[config.mk]
export PLATFORM = asap7
export DESIGN_NAME = mem_access_ctrl_flat
export DESIGN_NICKNAME = d
export VERILOG_FILES = /design/src/rtl/mem_access_ctrl_if.sv /design/src/rtl/mem_access_ctrl.sv /design/src/flat_wrapper.sv
export SDC_FILE = /design/constraint.sdc
export NUM_CORES = 1
export LEC_CHECK = 0
export ABC_AREA = 1
export BUFFER_PORTS_ARGS = -buffer_cell BUFx3_ASAP7_75t_R
export CORE_ASPECT_RATIO = 2
export CORE_MARGIN = 1
export CORE_UTILIZATION = 35
export CORNER = WC
export DETAILED_ROUTE_END_ITERATION = 8
export GPL_TIMING_DRIVEN = 0
export PLACE_DENSITY_LB_ADDON = 0.08
export SLEW_MARGIN = 5
export SYNTH_ARGS = -nofsm -noshare
export SYNTH_HDL_FRONTEND = slang
export SYNTH_SLANG_ARGS = --single-unit
[constraint.sdc]
# times in ps, capacitances in fF
create_clock -name clk -period 600 [get_ports clk]
set_input_delay 30 -clock clk [delete_from_list [all_inputs] [get_ports clk]]
set_output_delay 30 -clock clk [all_outputs]
set_load 5 [all_outputs]
[src/rtl/mem_access_ctrl_if.sv]
// Request/response bundle between the CPU core, the access controller and the byte-wide memory bus.
// master: the CPU/memory environment side; slave: the access controller.
interface mem_access_ctrl_if #(
  parameter int ADDR_WIDTH     = 32,
  parameter int DATA_BUS_WIDTH = 48
);
  logic                      req_valid;
  logic                      req_we;
  logic [1:0]                req_size;
  logic [ADDR_WIDTH-1:0]     req_addr;
  logic [31:0]               req_wdata;
  logic                      cpu_enable;
  logic [DATA_BUS_WIDTH-1:0] cpu_data_in;
  logic                      mem_req;
  logic                      mem_we;
  logic [ADDR_WIDTH-1:0]     mem_addr;
  logic [7:0]                mem_wdata;
  logic [7:0]                mem_rdata;
  logic                      mem_ack;
  logic                      err_clr;
  logic                      err;

  modport master (
    output req_valid, req_we, req_size, req_addr, req_wdata, mem_rdata, mem_ack, err_clr,
    input  cpu_enable, cpu_data_in, mem_req, mem_we, mem_addr, mem_wdata, err
  );

  modport slave (
    input  req_valid, req_we, req_size, req_addr, req_wdata, mem_rdata, mem_ack, err_clr,
    output cpu_enable, cpu_data_in, mem_req, mem_we, mem_addr, mem_wdata, err
  );
endinterface

[src/rtl/mem_access_ctrl.sv]
// Serialises a CPU memory request into byte transactions and assembles read data little-endian.
// Optional MEM_ACCESS_CTRL_ALIGN_CHECK_EN rejects misaligned 16/32/48-bit accesses without bus cycles.
module mem_access_ctrl #(
  parameter int ADDR_WIDTH     = 32,
  parameter int DATA_BUS_WIDTH = 48,
  parameter int ACK_TIMEOUT    = 255
) (
  input logic              clk,
  input logic              rst,
  mem_access_ctrl_if.slave bus
);
  localparam int NUM_LANES = DATA_BUS_WIDTH / 8;
  localparam int TMO_W     = $clog2(ACK_TIMEOUT + 1);
  localparam logic [TMO_W-1:0] TMO_LAST = TMO_W'(ACK_TIMEOUT - 1);

  typedef enum logic [1:0] {
    IDLE  = 2'd0,
    ISSUE = 2'd1,
    DONE  = 2'd2
  } state_t;

  state_t state_reg, state_next;

  logic                      we_reg;
  logic [2:0]                count_reg;
  logic [2:0]                idx_reg;
  logic [23:0]               wdata_reg;
  logic [TMO_W-1:0]          tmo_reg;
  logic [DATA_BUS_WIDTH-1:0] data_reg;
  logic [DATA_BUS_WIDTH-1:0] data_next;
  logic                      err_reg;
  logic                      mem_req_reg;
  logic                      mem_we_reg;
  logic [ADDR_WIDTH-1:0]     mem_addr_reg;
  logic [7:0]                mem_wdata_reg;

  logic [2:0] req_count;
  logic       misaligned;
  logic       reject_req;
  logic       accept;
  logic       reject;
  logic       ack_byte;
  logic       last_byte;
  logic       abort;
  logic       tmo_inc;
  logic       err_set;

  always_comb begin
    case (bus.req_size)
      2'b00:   req_count = 3'd1;
      2'b01:   req_count = 3'd2;
      2'b10:   req_count = 3'd4;
      default: req_count = 3'd6;
    endcase
  end

`ifdef MEM_ACCESS_CTRL_ALIGN_CHECK_EN
  always_comb begin
    case (bus.req_size)
      2'b01:   misaligned = bus.req_addr[0];
      2'b10:   misaligned = |bus.req_addr[1:0];
      2'b11:   misaligned = bus.req_addr[0];
      default: misaligned = 1'b0;
    endcase
  end
`else
  assign misaligned = 1'b0;
`endif

  // 48-bit writes do not exist; such requests complete immediately with err.
  assign reject_req = (bus.req_we && (bus.req_size == 2'b11)) || misaligned;

  always_ff @(posedge clk or posedge rst) begin
    if (rst) begin
      state_reg <= IDLE;
    end else begin
      state_reg <= state_next;
    end
  end

  always_comb begin
    state_next = state_reg;
    accept     = 1'b0;
    reject     = 1'b0;
    ack_byte   = 1'b0;
    last_byte  = 1'b0;
    abort      = 1'b0;
    tmo_inc    = 1'b0;
    case (state_reg)
      IDLE: begin
        if (bus.req_valid) begin
          if (reject_req) begin
            reject     = 1'b1;
            state_next = DONE;
          end else begin
            accept     = 1'b1;
            state_next = ISSUE;
          end
        end
      end
      ISSUE: begin
        if (bus.mem_ack) begin
          ack_byte = 1'b1;
          if (idx_reg == (count_reg - 3'd1)) begin
            last_byte  = 1'b1;
            state_next = DONE;
          end
        end else if (tmo_reg == TMO_LAST) begin
          abort      = 1'b1;
          state_next = DONE;
        end else begin
          tmo_inc = 1'b1;
        end
      end
      DONE:    state_next = IDLE;
      default: state_next = IDLE;
    endcase
  end

  assign err_set = reject | abort;

  // Each read byte lands in its own lane; lanes are cleared when a new request is taken.
  generate
    for (genvar gi = 0; gi < NUM_LANES; gi++) begin : g_lane
      if (gi < 6) begin : g_used
        assign data_next[gi*8 +: 8] =
          (accept || reject) ? 8'h00 :
          (ack_byte && !we_reg && (idx_reg == 3'(gi))) ? bus.mem_rdata :
          data_reg[gi*8 +: 8];
      end else begin : g_unused
        assign data_next[gi*8 +: 8] = 8'h00;
      end
    end
  endgenerate

  always_ff @(posedge clk or posedge rst) begin
    if (rst) begin
      we_reg        <= 1'b0;
      count_reg     <= 3'd0;
      idx_reg       <= 3'd0;
      wdata_reg     <= 24'h0;
      tmo_reg       <= '0;
      data_reg      <= '0;
      err_reg       <= 1'b0;
      mem_req_reg   <= 1'b0;
      mem_we_reg    <= 1'b0;
      mem_addr_reg  <= '0;
      mem_wdata_reg <= 8'h00;
    end else begin
      data_reg <= data_next;
      if (err_set) begin
        err_reg <= 1'b1;
      end else if (bus.err_clr) begin
        err_reg <= 1'b0;
      end
      if (accept || reject) begin
        we_reg    <= bus.req_we;
        count_reg <= req_count;
        idx_reg   <= 3'd0;
        tmo_reg   <= '0;
        wdata_reg <= bus.req_wdata[31:8];
      end
      if (accept) begin
        mem_req_reg   <= 1'b1;
        mem_we_reg    <= bus.req_we;
        mem_addr_reg  <= bus.req_addr;
        mem_wdata_reg <= bus.req_wdata[7:0];
      end
      if (ack_byte) begin
        idx_reg <= idx_reg + 3'd1;
        tmo_reg <= '0;
        if (last_byte) begin
          mem_req_reg <= 1'b0;
          mem_we_reg  <= 1'b0;
        end else begin
          mem_addr_reg  <= mem_addr_reg + ADDR_WIDTH'(1);
          mem_wdata_reg <= wdata_reg[7:0];
          wdata_reg     <= {8'h00, wdata_reg[23:8]};
        end
      end
      if (tmo_inc) begin
        tmo_reg <= tmo_reg + TMO_W'(1);
      end
      if (abort) begin
        mem_req_reg <= 1'b0;
        mem_we_reg  <= 1'b0;
      end
    end
  end

  assign bus.cpu_enable  = (state_reg == DONE) || ((state_reg == IDLE) && !bus.req_valid);
  assign bus.cpu_data_in = data_reg;
  assign bus.err         = err_reg;
  assign bus.mem_req     = mem_req_reg;
  assign bus.mem_we      = mem_we_reg;
  assign bus.mem_addr    = mem_addr_reg;
  assign bus.mem_wdata   = mem_wdata_reg;
endmodule
[src/flat_wrapper.sv]
// flat-port wrapper written by rule: the top's interface ports become plain ports
module mem_access_ctrl_flat 
#(
  parameter int ADDR_WIDTH     = 32,
  parameter int DATA_BUS_WIDTH = 48,
  parameter int ACK_TIMEOUT    = 255
)
  (clk, rst, bus_req_valid, bus_req_we, bus_req_size, bus_req_addr, bus_req_wdata, bus_mem_rdata, bus_mem_ack, bus_err_clr, bus_cpu_enable, bus_cpu_data_in, bus_mem_req, bus_mem_we, bus_mem_addr, bus_mem_wdata, bus_err);
  mem_access_ctrl_if #(.ADDR_WIDTH(ADDR_WIDTH), .DATA_BUS_WIDTH(DATA_BUS_WIDTH)) bus_i ();
  input logic clk;
  input logic rst;
  input wire logic [$bits(bus_i.req_valid)-1:0] bus_req_valid;
  input wire logic [$bits(bus_i.req_we)-1:0] bus_req_we;
  input wire logic [$bits(bus_i.req_size)-1:0] bus_req_size;
  input wire logic [$bits(bus_i.req_addr)-1:0] bus_req_addr;
  input wire logic [$bits(bus_i.req_wdata)-1:0] bus_req_wdata;
  input wire logic [$bits(bus_i.mem_rdata)-1:0] bus_mem_rdata;
  input wire logic [$bits(bus_i.mem_ack)-1:0] bus_mem_ack;
  input wire logic [$bits(bus_i.err_clr)-1:0] bus_err_clr;
  output wire logic [$bits(bus_i.cpu_enable)-1:0] bus_cpu_enable;
  output wire logic [$bits(bus_i.cpu_data_in)-1:0] bus_cpu_data_in;
  output wire logic [$bits(bus_i.mem_req)-1:0] bus_mem_req;
  output wire logic [$bits(bus_i.mem_we)-1:0] bus_mem_we;
  output wire logic [$bits(bus_i.mem_addr)-1:0] bus_mem_addr;
  output wire logic [$bits(bus_i.mem_wdata)-1:0] bus_mem_wdata;
  output wire logic [$bits(bus_i.err)-1:0] bus_err;
  assign bus_i.req_valid = bus_req_valid;
  assign bus_i.req_we = bus_req_we;
  assign bus_i.req_size = bus_req_size;
  assign bus_i.req_addr = bus_req_addr;
  assign bus_i.req_wdata = bus_req_wdata;
  assign bus_i.mem_rdata = bus_mem_rdata;
  assign bus_i.mem_ack = bus_mem_ack;
  assign bus_i.err_clr = bus_err_clr;
  assign bus_cpu_enable = bus_i.cpu_enable;
  assign bus_cpu_data_in = bus_i.cpu_data_in;
  assign bus_mem_req = bus_i.mem_req;
  assign bus_mem_we = bus_i.mem_we;
  assign bus_mem_addr = bus_i.mem_addr;
  assign bus_mem_wdata = bus_i.mem_wdata;
  assign bus_err = bus_i.err;
  mem_access_ctrl #(.ADDR_WIDTH(ADDR_WIDTH), .DATA_BUS_WIDTH(DATA_BUS_WIDTH), .ACK_TIMEOUT(ACK_TIMEOUT)) u_core (.clk(clk), .rst(rst), .bus(bus_i));
endmodule
-- Yosys cells after proc, flatten, opt, wreduce, memory -nomap -nowiden
Index checks and enable logic that the tools add are counted.
Widths: inputs -> output; s select.
- input port bits: 80
- register bits after elaboration: 132
- memories kept: 0
- bits in read-only memories: 0
- bits in latches: 0
- RAM bits: 0
- output and inout bits: 92
- divide/modulo/power cells: 0
- reduce and logical (&&, ||, !) cells: 26
- add/subtract/negate cells: 4
- magnitude comparators: 0
- shift-type cells: 0
- mux-type cells: 60
- multiply operators: 0
- bitwise gates (word level): 1
- equality and inequality tests: 15
- operators with widths (kind ; number):
    $mux 8 ; 18
    $mux 32 ; 3
    $mux 24 ; 3
    $add 32x1->32 const B ; 1
    $mux 1 ; 27
    $reduce_bool 2->1 ; 8
    $mux 2 ; 5
    $logic_and 1x1->1 ; 9
    $pmux 3 s3 ; 1
    $add 8x1->8 const B ; 1
    $eq 8x8->1 const B ; 1
    $eq 2x2->1 const B ; 3
    $eq 3x2->1 const B ; 2
    $eq 3x3->1 const B ; 2
    $mux 3 ; 2
    $ne 3x2->1 const B ; 2
    $eq 2x1->1 const B ; 2
    $logic_not 2->1 ; 2
    $pmux 2 s2 ; 1
    $add 3x1->3 const B ; 1
    $eq 3x1->1 const B ; 1
    $eq 3x3->1 ; 1
    $logic_not 3->1 ; 1
    $reduce_and 3->1 ; 1
    other kinds (6) ; 8

-- Logic depth before layout (Yosys ltp)
Gate-level depths: netlist (run 1).
- depth in word-level cells: 9
- gate-level depth with buffers: 10
- mapped depth without buffers: 9

-- Least setup slack after synthesis (run 1)
OpenSTA, ideal clock, no wires.
- kind: reg2reg
- from: reg u_core.idx_reg[0]
- to: reg u_core.mem_addr_reg[22], in the netlist u_core.bus.mem_addr[22]
- stages on the path, launching flop included: 10
- buffers on the path: 2
- path slack: 158.1 ps
- required time: 561.4 ps
- arrival: 403.3 ps
- setup time: 38.6 ps
- path through: DFFASRHQNx1 INVx2 NOR2x1 NAND2x1 NAND2x1 AOI21x1 BUFx3 BUFx4f OAI21x1 NAND3x1
- longest elaborated chain between the ends: 6
- RTL lines (what ; line ; text):
    start: declaration ; mem_access_ctrl.sv:26 ; logic [2:0] idx_reg;
    start signal: assignment ; mem_access_ctrl.sv:170 ; idx_reg <= idx_reg + 3'd1;
    $eq 3x3->1 ; mem_access_ctrl.sv:104 ; if (idx_reg == (count_reg - 3'd1)) begin
    $mux 1 ; mem_access_ctrl.sv:104 ;
    $mux 1 ; mem_access_ctrl.sv:102 ; if (bus.mem_ack) begin
    $mux 1 ; mem_access_ctrl.sv:89 ; case (state_reg)
    $mux 32 ; mem_access_ctrl.sv:172 ; if (last_byte) begin
    $mux 32 ; mem_access_ctrl.sv:169 ; if (ack_byte) begin
    end signal: assignment ; mem_access_ctrl.sv:166 ; mem_addr_reg <= bus.req_addr;
    end signal: assignment ; mem_access_ctrl.sv:176 ; mem_addr_reg <= mem_addr_reg + ADDR_WIDTH'(1);
    end: declaration ; mem_access_ctrl.sv:34 ; logic [ADDR_WIDTH-1:0] mem_addr_reg;
Every way passes these cells.
A chain may end at the register's enable or synchronous reset.

-- Final worst setup path (run 1)
- from: reg u_core.idx_reg[0]
- to: reg u_core.mem_addr_reg[2], in the netlist u_core.bus.mem_addr[2]
The elaborated chain is that of the path after synthesis.

==> Flow_metrics.wiki, run 1 <==
{| class="wikitable"
! Metric !! Value
|-
| Run status || finished clean
|-
| DRC errors left || 0
|-
| Count of pins over their slew limit || 0
|-
| Clock Tree Root || BUFx8_ASAP7_75t_R
|-
| Gpl congestion || 0.587
|-
| Worst hold path class || in2reg
|-
| N_diodes || 0
|-
| Final design instance area without fill || 164 um^2
|-
| Final wirelength || 3.14 mm
|-
| Net count reported at finish || 1455
|-
| Cell leakage power || 1680 nW
|-
| Arrival time reported for the critical path endpoint || 613 ps
|-
| Largest family of logic cells by synthesized area || simple AND/OR/NAND/NOR gates
|-
| Number of distinct library cells after synthesis || 32
|-
| Type of origin of the critical path || flip-flop
|-
| Later-pin clock latency in the skew report || 115 ps
|-
| Count of warnings emitted by yosys || 1
|-
| Wire length of the first global-routing pass || 4.83 mm
|-
| Total iterations of the first detailed-routing run || 4
|-
| Xor/xnor cell area share of the yosys netlist || 0.0276
|-
| Clock edge transition at the registers on the reported setup and hold paths || 19 ps
|-
| Num Clock Sinks || 132
|-
| First-iteration detailed-routing DRC count || 173
|-
| Drt via density || 5.75
|-
| Inserted Clock Buffers || 17
|-
| Final-layout worst hold slack || 4.01 ps
|-
| NetSw || 0.637 mW
|-
| Boundary Pins || 172
|-
| Part of the power in registers || 0.281
|-
| Final worst-path cycle share || 0.895
|-
| Number of flip-flops in the largest register || 48
|-
| Fraction of power consumed by combinational cells || 0.529
|-
| Worst setup EP type || flip-flop
|-
| Starting utilization of the core area || 0.354
|-
| Worst-Margin Slew || 149 ps
|-
| Average size of a mapped cell || 0.135 um^2
|-
| Post-Route Skew || 9.37 ps
|-
| Width of the die || 14.9 um
|-
| Net Sw Frac || 0.439
|-
| Area of the core region || 330 um^2
|-
| Maximum clock path buffer count || 2
|-
| Number of vias after detailed routing || 9071
|-
| Fraction of layout instances using a drive strength above 1 || 0.362
|-
| Worst Hold Path Cells || 5
|-
| Areal power density over the cells || 8820 nW/um^2
|-
| Slew headroom || 0.535
|-
| Number of antenna-violating nets in the routed design || 0
|-
| Post-synthesis adder-cell area fraction || 0
|-
| Required arrival time at the worst endpoint || 676 ps
|-
| Seq/Total Area, Yosys || 0.429
|-
| Post-Place Cell Area || 144 um^2
|-
| Endpoints failing setup || 0
|-
| Grt ovf || 0
|-
| TNS Setup || 0 ps
|-
| Number of standard cells after synthesis || 866
|-
| Flip-flop and latch count after synthesis || 132
|-
| IR drop worst, VDD || 2.58 mV
|-
| Clk pwr share || 0.190
|-
| Critical path class || reg2reg
|-
| Total routing usage reported by global routing || 0.0947
|-
| Setup repair after global routing missed its margin || false
|-
| Die footprint || 415 um^2
|-
| Post-detailed-placement half-perimeter wirelength || 2.43 mm
|-
| Hold Fails Final Rpt || 0
|-
| Number of cells on the worst reg-to-reg path || 10
|-
| Area growth from synthesis to layout || 41.0%
|-
| Simple-gate portion of the synthesized area || 0.257
|-
| Pin count of the biggest net entering global routing || 49
|-
| Number of I/O port buffers || 171
|-
| Shortest period the worst path allows || 537 ps
|-
| Area of the mapped netlist || 117 um^2
|-
| Internal || 0.811 mW
|-
| Fmax || 1.86 GHz
|-
| TritonCTS clock tree || built
|-
| Cell Rows || 95
|-
| Synthesized-area fraction occupied by ao, oa, aoi and oai cells || 0.198
|-
| Routed wirelength normalized by instance count || 1.99 um
|-
| Maximum fanout count along the critical path || 10
|-
| Via count of the first global-routing pass || 8944
|-
| Number of levels the H-tree was split into || 4
|-
| Count of max-cap constraint violations || 0
|-
| Die height || 27.8 um
|}
## path summary, 6_finish.rpt
| check | from | to | slack [ps] |
|---|---|---|---|
| max reg2reg | u_core.idx_reg[0]$_DFFE_PP0P_ | u_core.bus.mem_addr[2]$_DFF_PP0_ | 63 |
| max in group asynchronous | rst | u_core.wdata_reg[10]$_DFF_PP0_ | 493 |
| min reg2reg | u_core.tmo_reg[4]$_DFFE_PP0P_ | u_core.tmo_reg[4]$_DFFE_PP0P_ | 82 |
| min in group asynchronous | rst | u_core.wdata_reg[17]$_DFF_PP0_ | 6 |
| min | bus_req_addr[29] | u_core.bus.mem_addr[29]$_DFF_PP0_ | 4 |
| max | u_core.idx_reg[0]$_DFFE_PP0P_ | u_core.bus.mem_addr[2]$_DFF_PP0_ | 63 |
## placed cells by master, fill, tap and decap left out, types with 4 or more instances in the layout
cell type | netlist | final
AOI21x1_ASAP7_75t_R | 27 | 27
NAND2x1_ASAP7_75t_R | 89 | 89
OAI22x1_ASAP7_75t_R | 12 | 12
OAI21x1_ASAP7_75t_R | 63 | 63
BUFx3_ASAP7_75t_R | 16 | 187
NOR3x1_ASAP7_75t_R | 13 | 13
BUFx8_ASAP7_75t_R | 0 | 4
NOR2x1_ASAP7_75t_R | 125 | 125
AND2x2_ASAP7_75t_R | 32 | 32
BUFx2_ASAP7_75t_R | 17 | 203
AND3x1_ASAP7_75t_R | 23 | 23
INVx2_ASAP7_75t_R | 4 | 4
AO21x1_ASAP7_75t_R | 66 | 66
OR3x1_ASAP7_75t_R | 5 | 5
NAND3x1_ASAP7_75t_R | 16 | 16
DFFASRHQNx1_ASAP7_75t_R | 132 | 132
OA21x2_ASAP7_75t_R | 7 | 7
BUFx6f_ASAP7_75t_R | 3 | 4
INVx4_ASAP7_75t_R | 0 | 6
BUFx16f_ASAP7_75t_R | 0 | 16
XOR2x2_ASAP7_75t_R | 17 | 17
AOI22x1_ASAP7_75t_R | 27 | 27
INVx1_ASAP7_75t_R | 150 | 149
TIEHIx1_ASAP7_75t_R | 1 | 132
## layout make-up
| cell class | count | area, um^2 |
|---|---|---|
| Sequential cell | 132 | 50.0 |
| Fill cell | 1870 | 165 |
| Multi-Input combinational cell | 539 | 56.2 |
| Tap cell | 190 | 5.54 |
| Inverter | 155 | 6.94 |
| Timing Repair Buffer | 359 | 29.5 |
| Clock buffer | 22 | 6.11 |
| Buffer | 39 | 3.43 |
| Clock inverter | 10 | 0.875 |
| Tie cell | 132 | 5.77 |
## cell families (layout without fill, tap and decap cells)
| group | after synthesis | in the layout |
|---|---|---|
| other cells | 1 | 132 |
| flops | 132 | 132 |
| xor+xnor | 20 | 20 |
| compound gates | 205 | 205 |
| buf+inv | 194 | 585 |
| simple gates | 314 | 314 |
## power by group through the flow
stage	Clock, mW	Sequential, mW	Combinational (mW)
after floorplan	0	0.397	0.566
after detailed placement	0	0.411	0.738
after CTS	0.279	0.409	0.774
after global routing	0.287	0.415	0.806
after global placement	0	0.412	0.735
final	0.276	0.408	0.766
## synthesized netlist by cell type
library cell | count | area [um^2]
NOR3x1_ASAP7_75t_R | 13 | 2.08
BUFx6f_ASAP7_75t_R | 3 | 0.437
AND4x1_ASAP7_75t_R | 3 | 0.306
XOR2x2_ASAP7_75t_R | 17 | 2.73
AND2x2_ASAP7_75t_R | 32 | 2.80
OR2x2_ASAP7_75t_R | 3 | 0.262
AO22x1_ASAP7_75t_R | 2 | 0.262
DFFASRHQNx1_ASAP7_75t_R | 132 | 50.0
BUFx2_ASAP7_75t_R | 17 | 1.24
AOI22x1_ASAP7_75t_R | 27 | 3.94
NAND2x1_ASAP7_75t_R | 89 | 7.79
OAI22x1_ASAP7_75t_R | 12 | 1.75
BUFx4f_ASAP7_75t_R | 3 | 0.350
INVx1_ASAP7_75t_R | 150 | 6.56
AO21x1_ASAP7_75t_R | 66 | 5.77
OA21x2_ASAP7_75t_R | 7 | 0.714
AND3x1_ASAP7_75t_R | 23 | 2.01
NAND3x1_ASAP7_75t_R | 16 | 2.57
INVx2_ASAP7_75t_R | 4 | 0.233
AND2x4_ASAP7_75t_R | 1 | 0.146
TIEHIx1_ASAP7_75t_R | 1 | 0.0437
XNOR2x2_ASAP7_75t_R | 2 | 0.321
INVx3_ASAP7_75t_R | 1 | 0.0729
OAI21x1_ASAP7_75t_R | 63 | 7.35
NOR2x1_ASAP7_75t_R | 125 | 10.9
AOI21x1_ASAP7_75t_R | 27 | 3.15
XNOR2x1_ASAP7_75t_R | 1 | 0.175
NOR2x2_ASAP7_75t_R | 1 | 0.146
BUFx3_ASAP7_75t_R | 16 | 1.40
AO221x1_ASAP7_75t_R | 1 | 0.146
OR3x1_ASAP7_75t_R | 5 | 0.437
NAND2x2_ASAP7_75t_R | 3 | 0.437
## repair_timing
item / 4_1_cts / 5_1_grt
hold buffers: 186 / 0
hold endpoints to repair: 152 / 0
setup buffers: 0 / 0
## per-stage QoR
stage,power [mW],util,setup slack (ps),cells
floorplan,0.963,-,158,997
global route,1.51,0.499,34.0,1578
CTS,1.46,0.499,57.8,1578
finish,1.45,0.499,62.9,1578
detailed placement,1.15,0.436,87.4,1360
global placement,1.15,0.433,89.8,1358
## metal layers
layer / share of wire / vias up / wire length, um / track usage
M1: - / 3609 / - / -
M2: 0.36 / 5018 / 1110 / 0.181
M3: 0.55 / 374 / 1720 / 0.219
M4: 0.072 / 68 / 227 / 0.0328
M5: 0.023 / 2 / 71 / 0.0240
M6: 0 / 0 / 0 / 0
M7: 0 / - / 0 / 0
## critical path, cell delays in order, from the launching register on
cell and delay, ps:
DFFASRHQNx1_ASAP7_75t_R 124, INVx2_ASAP7_75t_R 44, NOR2x1_ASAP7_75t_R 31, NAND2x1_ASAP7_75t_R 28
NAND2x1_ASAP7_75t_R 21, AOI21x1_ASAP7_75t_R 37, BUFx3_ASAP7_75t_R 64, BUFx4f_ASAP7_75t_R 61
AOI21x1_ASAP7_75t_R 24, BUFx2_ASAP7_75t_R 35, OAI22x1_ASAP7_75t_R 20
Power figures use the tool's default switching activity.
==> inputs of run 2 (changes only) <==
--- a/config.mk
+++ b/config.mk
@@ -6,14 +6,14 @@
 export NUM_CORES = 1
 export LEC_CHECK = 0
 export ABC_AREA = 1
-export BUFFER_PORTS_ARGS = -buffer_cell BUFx3_ASAP7_75t_R
 export CORE_ASPECT_RATIO = 2
 export CORE_MARGIN = 1
 export CORE_UTILIZATION = 35
 export CORNER = WC
 export DETAILED_ROUTE_END_ITERATION = 8
+export DONT_BUFFER_PORTS = 1
 export GPL_TIMING_DRIVEN = 0
-export PLACE_DENSITY_LB_ADDON = 0.08
+export PLACE_DENSITY_LB_ADDON = 0.12
 export SLEW_MARGIN = 5
 export SYNTH_ARGS = -nofsm -noshare
 export SYNTH_HDL_FRONTEND = slang
==> constraint.sdc (replaced) <==
# times in ps, capacitances in fF
create_clock -name clk -period 600 [get_ports clk]
set_input_delay 60 -clock clk [delete_from_list [all_inputs] [get_ports clk]]
set_output_delay 60 -clock clk [all_outputs]
set_load 5 [all_outputs]
==> run 2 against run 1 <==
  * Hold slack got worse by 0.31 ps
  * Register-to-register slack got worse by 31 ps
  * Final area decreased by 8.8%
==> Flow_metrics.wiki, run 2 (synthesis gave the netlist of run 1 again) <==
{| class="wikitable"
! Metric !! Value
|-
| Final cell count without fillers || 1405
|-
| Arrival time reported for the critical path endpoint || 647 ps
|-
| Most common library cell in the layout ignoring fill and taps || BUFx2_ASAP7_75t_R
|-
| Via count of the first global-routing pass || 8382
|-
| Gpl congestion || 0.585
|-
| Number of levels the H-tree was split into || 4
|-
| Number of cells on the worst reg-to-reg path || 11
|-
| M3 wire length || 1.68 mm
|-
| TritonCTS clock tree || built
|-
| Critical path cell sequence || INVx2 > NOR2x1 > NAND2x1 > NAND2x1 > AOI21x1 > BUFx3 > BUFx4f > AOI21x1 > BUFx2 > OAI22x1 > BUFx2
|-
| Total routing usage reported by global routing || 0.0925
|-
| Storage element area || 50.0 um^2
|-
| Cell Rows || 95
|-
| Area of the core region || 330 um^2
|-
| Largest delay share family, worst path || buffers and inverters
|-
| Wire length of the first global-routing pass || 4.69 mm
|-
| DRC errors left || 0
|-
| Endpoints failing setup || 0
|-
| Total routed wire length on the M2 layer || 1.06 mm
|-
| Worst hold path class || in2reg
|-
| Run status || finished clean
|-
| Hold path endpoint || u_core.wdata_reg[5]$_DFF_PP0_
|-
| Total iterations of the first detailed-routing run || 5
|-
| Die height || 27.8 um
|-
| Routed wirelength normalized by instance count || 2.19 um
|-
| N_diodes || 0
|-
| Number of buffer and inverter stages on the critical path || 5
|-
| Maximum clock path buffer count || 2
|-
| Net count reported at finish || 1282
|-
| Worst Hold Path Cells || 4
|-
| Pin count of the biggest net entering global routing || 50
|-
| Final wirelength || 3.07 mm
|-
| Filler Cell Count || 1757
|-
| Num Clock Sinks || 132
|-
| Starting utilization of the core area || 0.354
|-
| Critical path class || reg2reg
|-
| Commonest non-fill, non-tap cells in the layout || BUFx2_ASAP7_75t_R, INVx1_ASAP7_75t_R, DFFASRHQNx1_ASAP7_75t_R, TIEHIx1_ASAP7_75t_R, NOR2x1_ASAP7_75t_R
|-
| Cell Count Post-Placement || 1190
|-
| Drt via density || 6.06
|-
| Clock Tree Root || BUFx8_ASAP7_75t_R
|-
| M2 Usage GRT || 0.173
|-
| Fraction of layout instances using a drive strength above 1 || 0.271
|-
| PnR worst setup slack || 32.3 ps
|-
| Count of pins over their slew limit || 0
|-
| Number of flip-flops in the largest register || 48
|-
| Count of max-cap constraint violations || 0
|-
| Start point of the worst min-delay path || bus_req_wdata[13]
|-
| Die footprint || 415 um^2
|-
| Clock edge transition at the registers on the reported setup and hold paths || 19 ps
|-
| First-iteration detailed-routing DRC count || 162
|-
| TNS Setup || 0 ps
|-
| Fmax || 1.76 GHz
|-
| Maximum fanout count along the critical path || 10
|-
| Final worst-path cycle share || 0.946
|-
| IR drop worst, VDD || 2.12 mV
|-
| Post-Route Skew || 10.4 ps
|-
| M4 WL post-DR || 253 um
|-
| Overall power of the completed layout || 1.40 mW
|-
| Inserted Clock Buffers || 17
|-
| Utilization after layout || 0.455
|-
| Worst setup EP type || flip-flop
|-
| M4 Use GR || 0.0351
|-
| Number of I/O port buffers || 0
|-
| Worst-Margin Slew || 153 ps
|-
| Hold Fails Final Rpt || 0
|-
| PostCTS Resize Cnt || 0
|-
| Post-Place Setup Slack || 82.1 ps
|-
| Layer with the highest usage || M3
|-
| Max stage delay on crit path || 123 ps
|-
| Shortest period the worst path allows || 568 ps
|-
| Post-detailed-placement half-perimeter wirelength || 2.40 mm
|-
| Number of buffers inserted by hold repair at cts || 183
|-
| Number of vias after detailed routing || 8509
|-
| Width of the die || 14.9 um
|-
| Worst reg2reg path endpoint || u_core.bus.mem_addr[1]$_DFF_PP0_
|-
| Areal power density over the cells || 9360 nW/um^2
|-
| Required arrival time at the worst endpoint || 680 ps
|-
| Slack of the worst reg-to-reg path || 32 ps
|-
| Boundary Pins || 172
|-
| Setup repair after global routing missed its margin || false
|-
| Slew headroom || 0.521
|-
| Number of antenna-violating nets in the routed design || 0
|-
| Post-CTS Setup Inserts || 0
|-
| Type of origin of the critical path || flip-flop
|-
| Global routing M3 resource utilization || 0.214
|-
| Grt ovf || 0
|-
| Launching point of the worst reg2reg path || u_core.idx_reg[0]$_DFFE_PP0P_
|-
| Area growth from synthesis to layout || 28.5%
|-
| Cell leakage power || 1410 nW
|-
| Later-pin clock latency in the skew report || 117 ps
|-
| CP max-delay cell || DFFASRHQNx1_ASAP7_75t_R
|-
| Area occupied by multi-input gates || 56.2 um^2
|}
==> run 2: stage by stage <==
step / instance area (um^2) / hold slack [ps]
final: 150 / 3.70
after global routing: 150 / 0.151
after CTS: 150 / 0.951
after detailed placement: 129 / 45.5
after global placement: 128 / 66.2
after floorplan: 122 / 64.3
==> run 2: worst max path at each step <==
stage | start | end | slack [ps] | cells after the start
floorplan | u_core.idx_reg[0]$_DFFE_PP0P_ | u_core.bus.mem_addr[22]$_DFF_PP0_ | 158 | 9
global placement | u_core.idx_reg[0]$_DFFE_PP0P_ | u_core.wdata_reg[4]$_DFF_PP0_ | 88 | 9
detailed placement | u_core.idx_reg[0]$_DFFE_PP0P_ | u_core.wdata_reg[6]$_DFF_PP0_ | 82 | 9
CTS | u_core.idx_reg[0]$_DFFE_PP0P_ | u_core.wdata_reg[9]$_DFF_PP0_ | 28 | 11
global route | u_core.idx_reg[0]$_DFFE_PP0P_ | u_core.bus.mem_addr[1]$_DFF_PP0_ | 8 | 11
finish | u_core.idx_reg[0]$_DFFE_PP0P_ | u_core.bus.mem_addr[1]$_DFF_PP0_ | 32 | 11
==> run 2: power breakdown <==
group / switching (mW) / total, mW / leakage [nW] / internal (mW)
registers: 0.0894 / 0.408 / 296 / 0.319
clock network: 0.110 / 0.275 / 145 / 0.165
logic: 0.443 / 0.718 / 969 / 0.275
total: 0.642 / 1.40 / 1410 / 0.759
==> run 2: cell type report <==
cell class,count,area share
inverter,155,0.0463
tap,190,0.0370
timing repair buffer,186,0.0970
clock buffer,18,0.0366
tie,132,0.0385
sequential,132,0.334
clock inverter,14,0.0126
buffer,39,0.0229
multi-input combinational,539,0.375
==> run 2: worst min-delay path: cells and delay by family <==
family | cells | cell delay, ps
AOI/OAI and AO/OA | 2 | 26
buffers and inverters | 2 | 54
==> run 2: routing by layer <==
metal | share of wire | up-vias
M1 | - | 3263
M2 | 0.35 | 4790
M3 | 0.55 | 393
M4 | 0.082 | 63
M5 | 0.024 | 0
M6 | 0 | 0
M7 | 0 | -
==> inputs of run 3 (changes only) <==
--- a/config.mk
+++ b/config.mk
@@ -6,7 +6,6 @@
 export NUM_CORES = 1
 export LEC_CHECK = 0
 export ABC_AREA = 1
-export CORE_ASPECT_RATIO = 2
 export CORE_MARGIN = 1
 export CORE_UTILIZATION = 35
 export CORNER = WC
==> run 3 against run 2 <==
  * Final area is 1.7% lower
  * Hold slack better by 2.3 ps
  * Non-clock buffer count grew 19
  * Combinational power is 1% higher
  * Core utilization decreased by 0.70 points
  * Global-route usage down 0.45 points
  * Sequential share of layout area increased by 0.57 points
  * Die area is 1.1% lower
  * First-iteration DRC count is 2.5% higher
  * Largest power group unchanged
  * Clock power down 21%
  * Sequential power is essentially flat
==> Flow_metrics.wiki, run 3 (synthesis gave the netlist of run 1 again) <==
{| class="wikitable"
! Metric !! Value
|-
| Final wirelength || 2.91 mm
|-
| Fraction of layout instances using a drive strength above 1 || 0.282
|-
| Slack of the worst reg-to-reg path || 41 ps
|-
| Worst-Margin Slew || 158 ps
|-
| Number of antenna-violating nets in the routed design || 0
|-
| Worst setup EP type || flip-flop
|-
| Die footprint || 410 um^2
|-
| Post-detailed-placement half-perimeter wirelength || 2.17 mm
|-
| Width of the die || 20.3 um
|-
| Final design instance area without fill || 147 um^2
|-
| Fmax || 1.79 GHz
|-
| Total iterations of the first detailed-routing run || 4
|-
| Utilization after layout || 0.448
|-
| Gpl congestion || 0.553
|-
| Type of origin of the critical path || flip-flop
|-
| Run status || finished clean
|-
| Clock edge transition at the registers on the reported setup and hold paths || 23 ps
|-
| Area of the core region || 329 um^2
|-
| Critical path cell sequence || INVx2 > NOR2x1 > NAND2x1 > NAND2x1 > AOI21x1 > BUFx3 > BUFx4f > AOI21x1 > BUFx2 > OAI22x1 > BUFx2
|-
| Worst hold path class || in2reg
|-
| Internal || 0.730 mW
|-
| Hold Fails Final Rpt || 0
|-
| IR drop worst, VDD || 2.21 mV
|-
| Net count reported at finish || 1301
|-
| Overall power of the completed layout || 1.35 mW
|-
| Areal power density over the cells || 9150 nW/um^2
|-
| Fraction of power consumed by combinational cells || 0.538
|-
| Post-Place Setup Slack || 86.1 ps
|-
| Number of levels the H-tree was split into || 4
|-
| Number of I/O port buffers || 0
|-
| Number of vias after detailed routing || 8693
|-
| Critical path class || reg2reg
|-
| Count of max-cap constraint violations || 0
|-
| Clock Tree Root || BUFx4_ASAP7_75t_R
|-
| CP max-delay cell || DFFASRHQNx1_ASAP7_75t_R
|-
| Grt ovf || 0
|-
| Post-Place Cell Area || 127 um^2
|-
| DRC errors left || 0
|-
| Cell leakage power || 1390 nW
|-
| Final worst-path cycle share || 0.932
|-
| Boundary Pins || 172
|-
| Num Clock Sinks || 132
|-
| Shortest period the worst path allows || 559 ps
|-
| Post-Route Skew || 8.33 ps
|-
| Die height || 20.3 um
|-
| Cell Rows || 67
|-
| Part of the power in registers || 0.302
|-
| PnR worst setup slack || 40.5 ps
|-
| Net Sw Frac || 0.457
|-
| Via count of the first global-routing pass || 8240
|-
| Total routing usage reported by global routing || 0.0880
|-
| Routed wirelength normalized by instance count || 2.12 um
|-
| Commonest non-fill, non-tap cells in the layout || BUFx2_ASAP7_75t_R, INVx1_ASAP7_75t_R, DFFASRHQNx1_ASAP7_75t_R, TIEHIx1_ASAP7_75t_R, NOR2x1_ASAP7_75t_R
|-
| Inserted Clock Buffers || 17
|-
| Drt via density || 6.35
|-
| Later-pin clock latency in the skew report || 126 ps
|-
| Pin count of the biggest net entering global routing || 49
|-
| Slew headroom || 0.506
|-
| Endpoints failing setup || 0
|-
| Setup repair after global routing missed its margin || false
|-
| TritonCTS clock tree || built
|-
| Wire length of the first global-routing pass || 4.46 mm
|-
| Required arrival time at the worst endpoint || 692 ps
|-
| Arrival time reported for the critical path endpoint || 651 ps
|-
| N_diodes || 0
|-
| Clk pwr share || 0.160
|-
| Starting utilization of the core area || 0.354
|-
| Max stage delay on crit path || 125 ps
|-
| NetSw || 0.617 mW
|-
| Number of flip-flops in the largest register || 48
|-
| First-iteration detailed-routing DRC count || 166
|-
| TNS Setup || 0 ps
|-
| Most common library cell in the layout ignoring fill and taps || BUFx2_ASAP7_75t_R
|-
| Count of pins over their slew limit || 0
|-
| Maximum fanout count along the critical path || 10
|-
| Maximum clock path buffer count || 2
|-
| Area growth from synthesis to layout || 26.4%
|}
## run 3: cell types whose count changed in the layout (fill, tap and decap cells not counted), sizes merged
cell,before,now
CKINVDC,2,0
BUF,243,267
INV,167,164
## run 3: cell type report
cell class                 instances  area [um^2]
clock buffer                      23         4.51
multi-input combinational        539         56.2
tap                              134         3.91
buffer                            39         3.43
fill                            1814          182
timing repair buffer             205         15.7
tie                              132         5.77
clock inverter                     9        0.787
sequential                       132         50.0
inverter                         155         6.94
## run 3: power groups by stage
| stage | clock network (mW) | registers (mW) | logic [mW] |
|---|---|---|---|
| 3_5_place_dp | 0 | 0.411 | 0.635 |
| 5_1_grt | 0.227 | 0.415 | 0.763 |
| 3_3_place_gp | 0 | 0.412 | 0.630 |
| 4_1_cts | 0.219 | 0.408 | 0.731 |
| 6_report | 0.216 | 0.407 | 0.726 |
| 2_1_floorplan | 0 | 0.397 | 0.566 |
## run 3: critical path: cells and delay by family (launching register included)
family / cells / cell delay (ps)
flip-flops: 1 / 125
AO/OA/AOI/OAI: 3 / 83
buffers and inverters: 5 / 235
AND/OR/NAND/NOR: 3 / 77
## run 3: path summary, 6_finish.rpt
kind	startpoint	end	cells past startpoint
max in group asynchronous	rst	u_core.bus.mem_addr[2]$_DFF_PP0_	5
worst min-delay path	bus_req_addr[20]	u_core.bus.mem_addr[20]$_DFF_PP0_	6
worst min register to register	u_core.tmo_reg[4]$_DFFE_PP0P_	u_core.tmo_reg[4]$_DFFE_PP0P_	1
min in group asynchronous	rst	u_core.bus.cpu_data_in[11]$_DFFE_PP0P_	5
worst max register to register	u_core.idx_reg[0]$_DFFE_PP0P_	u_core.bus.mem_addr[1]$_DFF_PP0_	11
worst max-delay path	u_core.idx_reg[0]$_DFFE_PP0P_	u_core.bus.mem_addr[1]$_DFF_PP0_	11
## run 3: stage by stage
| stage | hold WS [ps] | cells |
|---|---|---|
| 2_1_floorplan | 64.3 | 997 |
| 3_3_place_gp | 64.9 | 1131 |
| 3_5_place_dp | 66.1 | 1133 |
| 4_1_cts | 1.56 | 1366 |
| 5_1_grt | 0.613 | 1368 |
| 6_report | 6.05 | 1368 |
## run 3: timing repair
item | in CTS | in global routing
hold buffers | 201 | 2
setup buffers | 0 | 0
endpoints found under the hold margin | 159 | 2
## run 3: per-layer routing
layer	wire, um	global-route usage
M5	106	0.0253
M7	0	0
M3	1350	0.169
M4	222	0.0296
M6	0	0
M2	1220	0.207
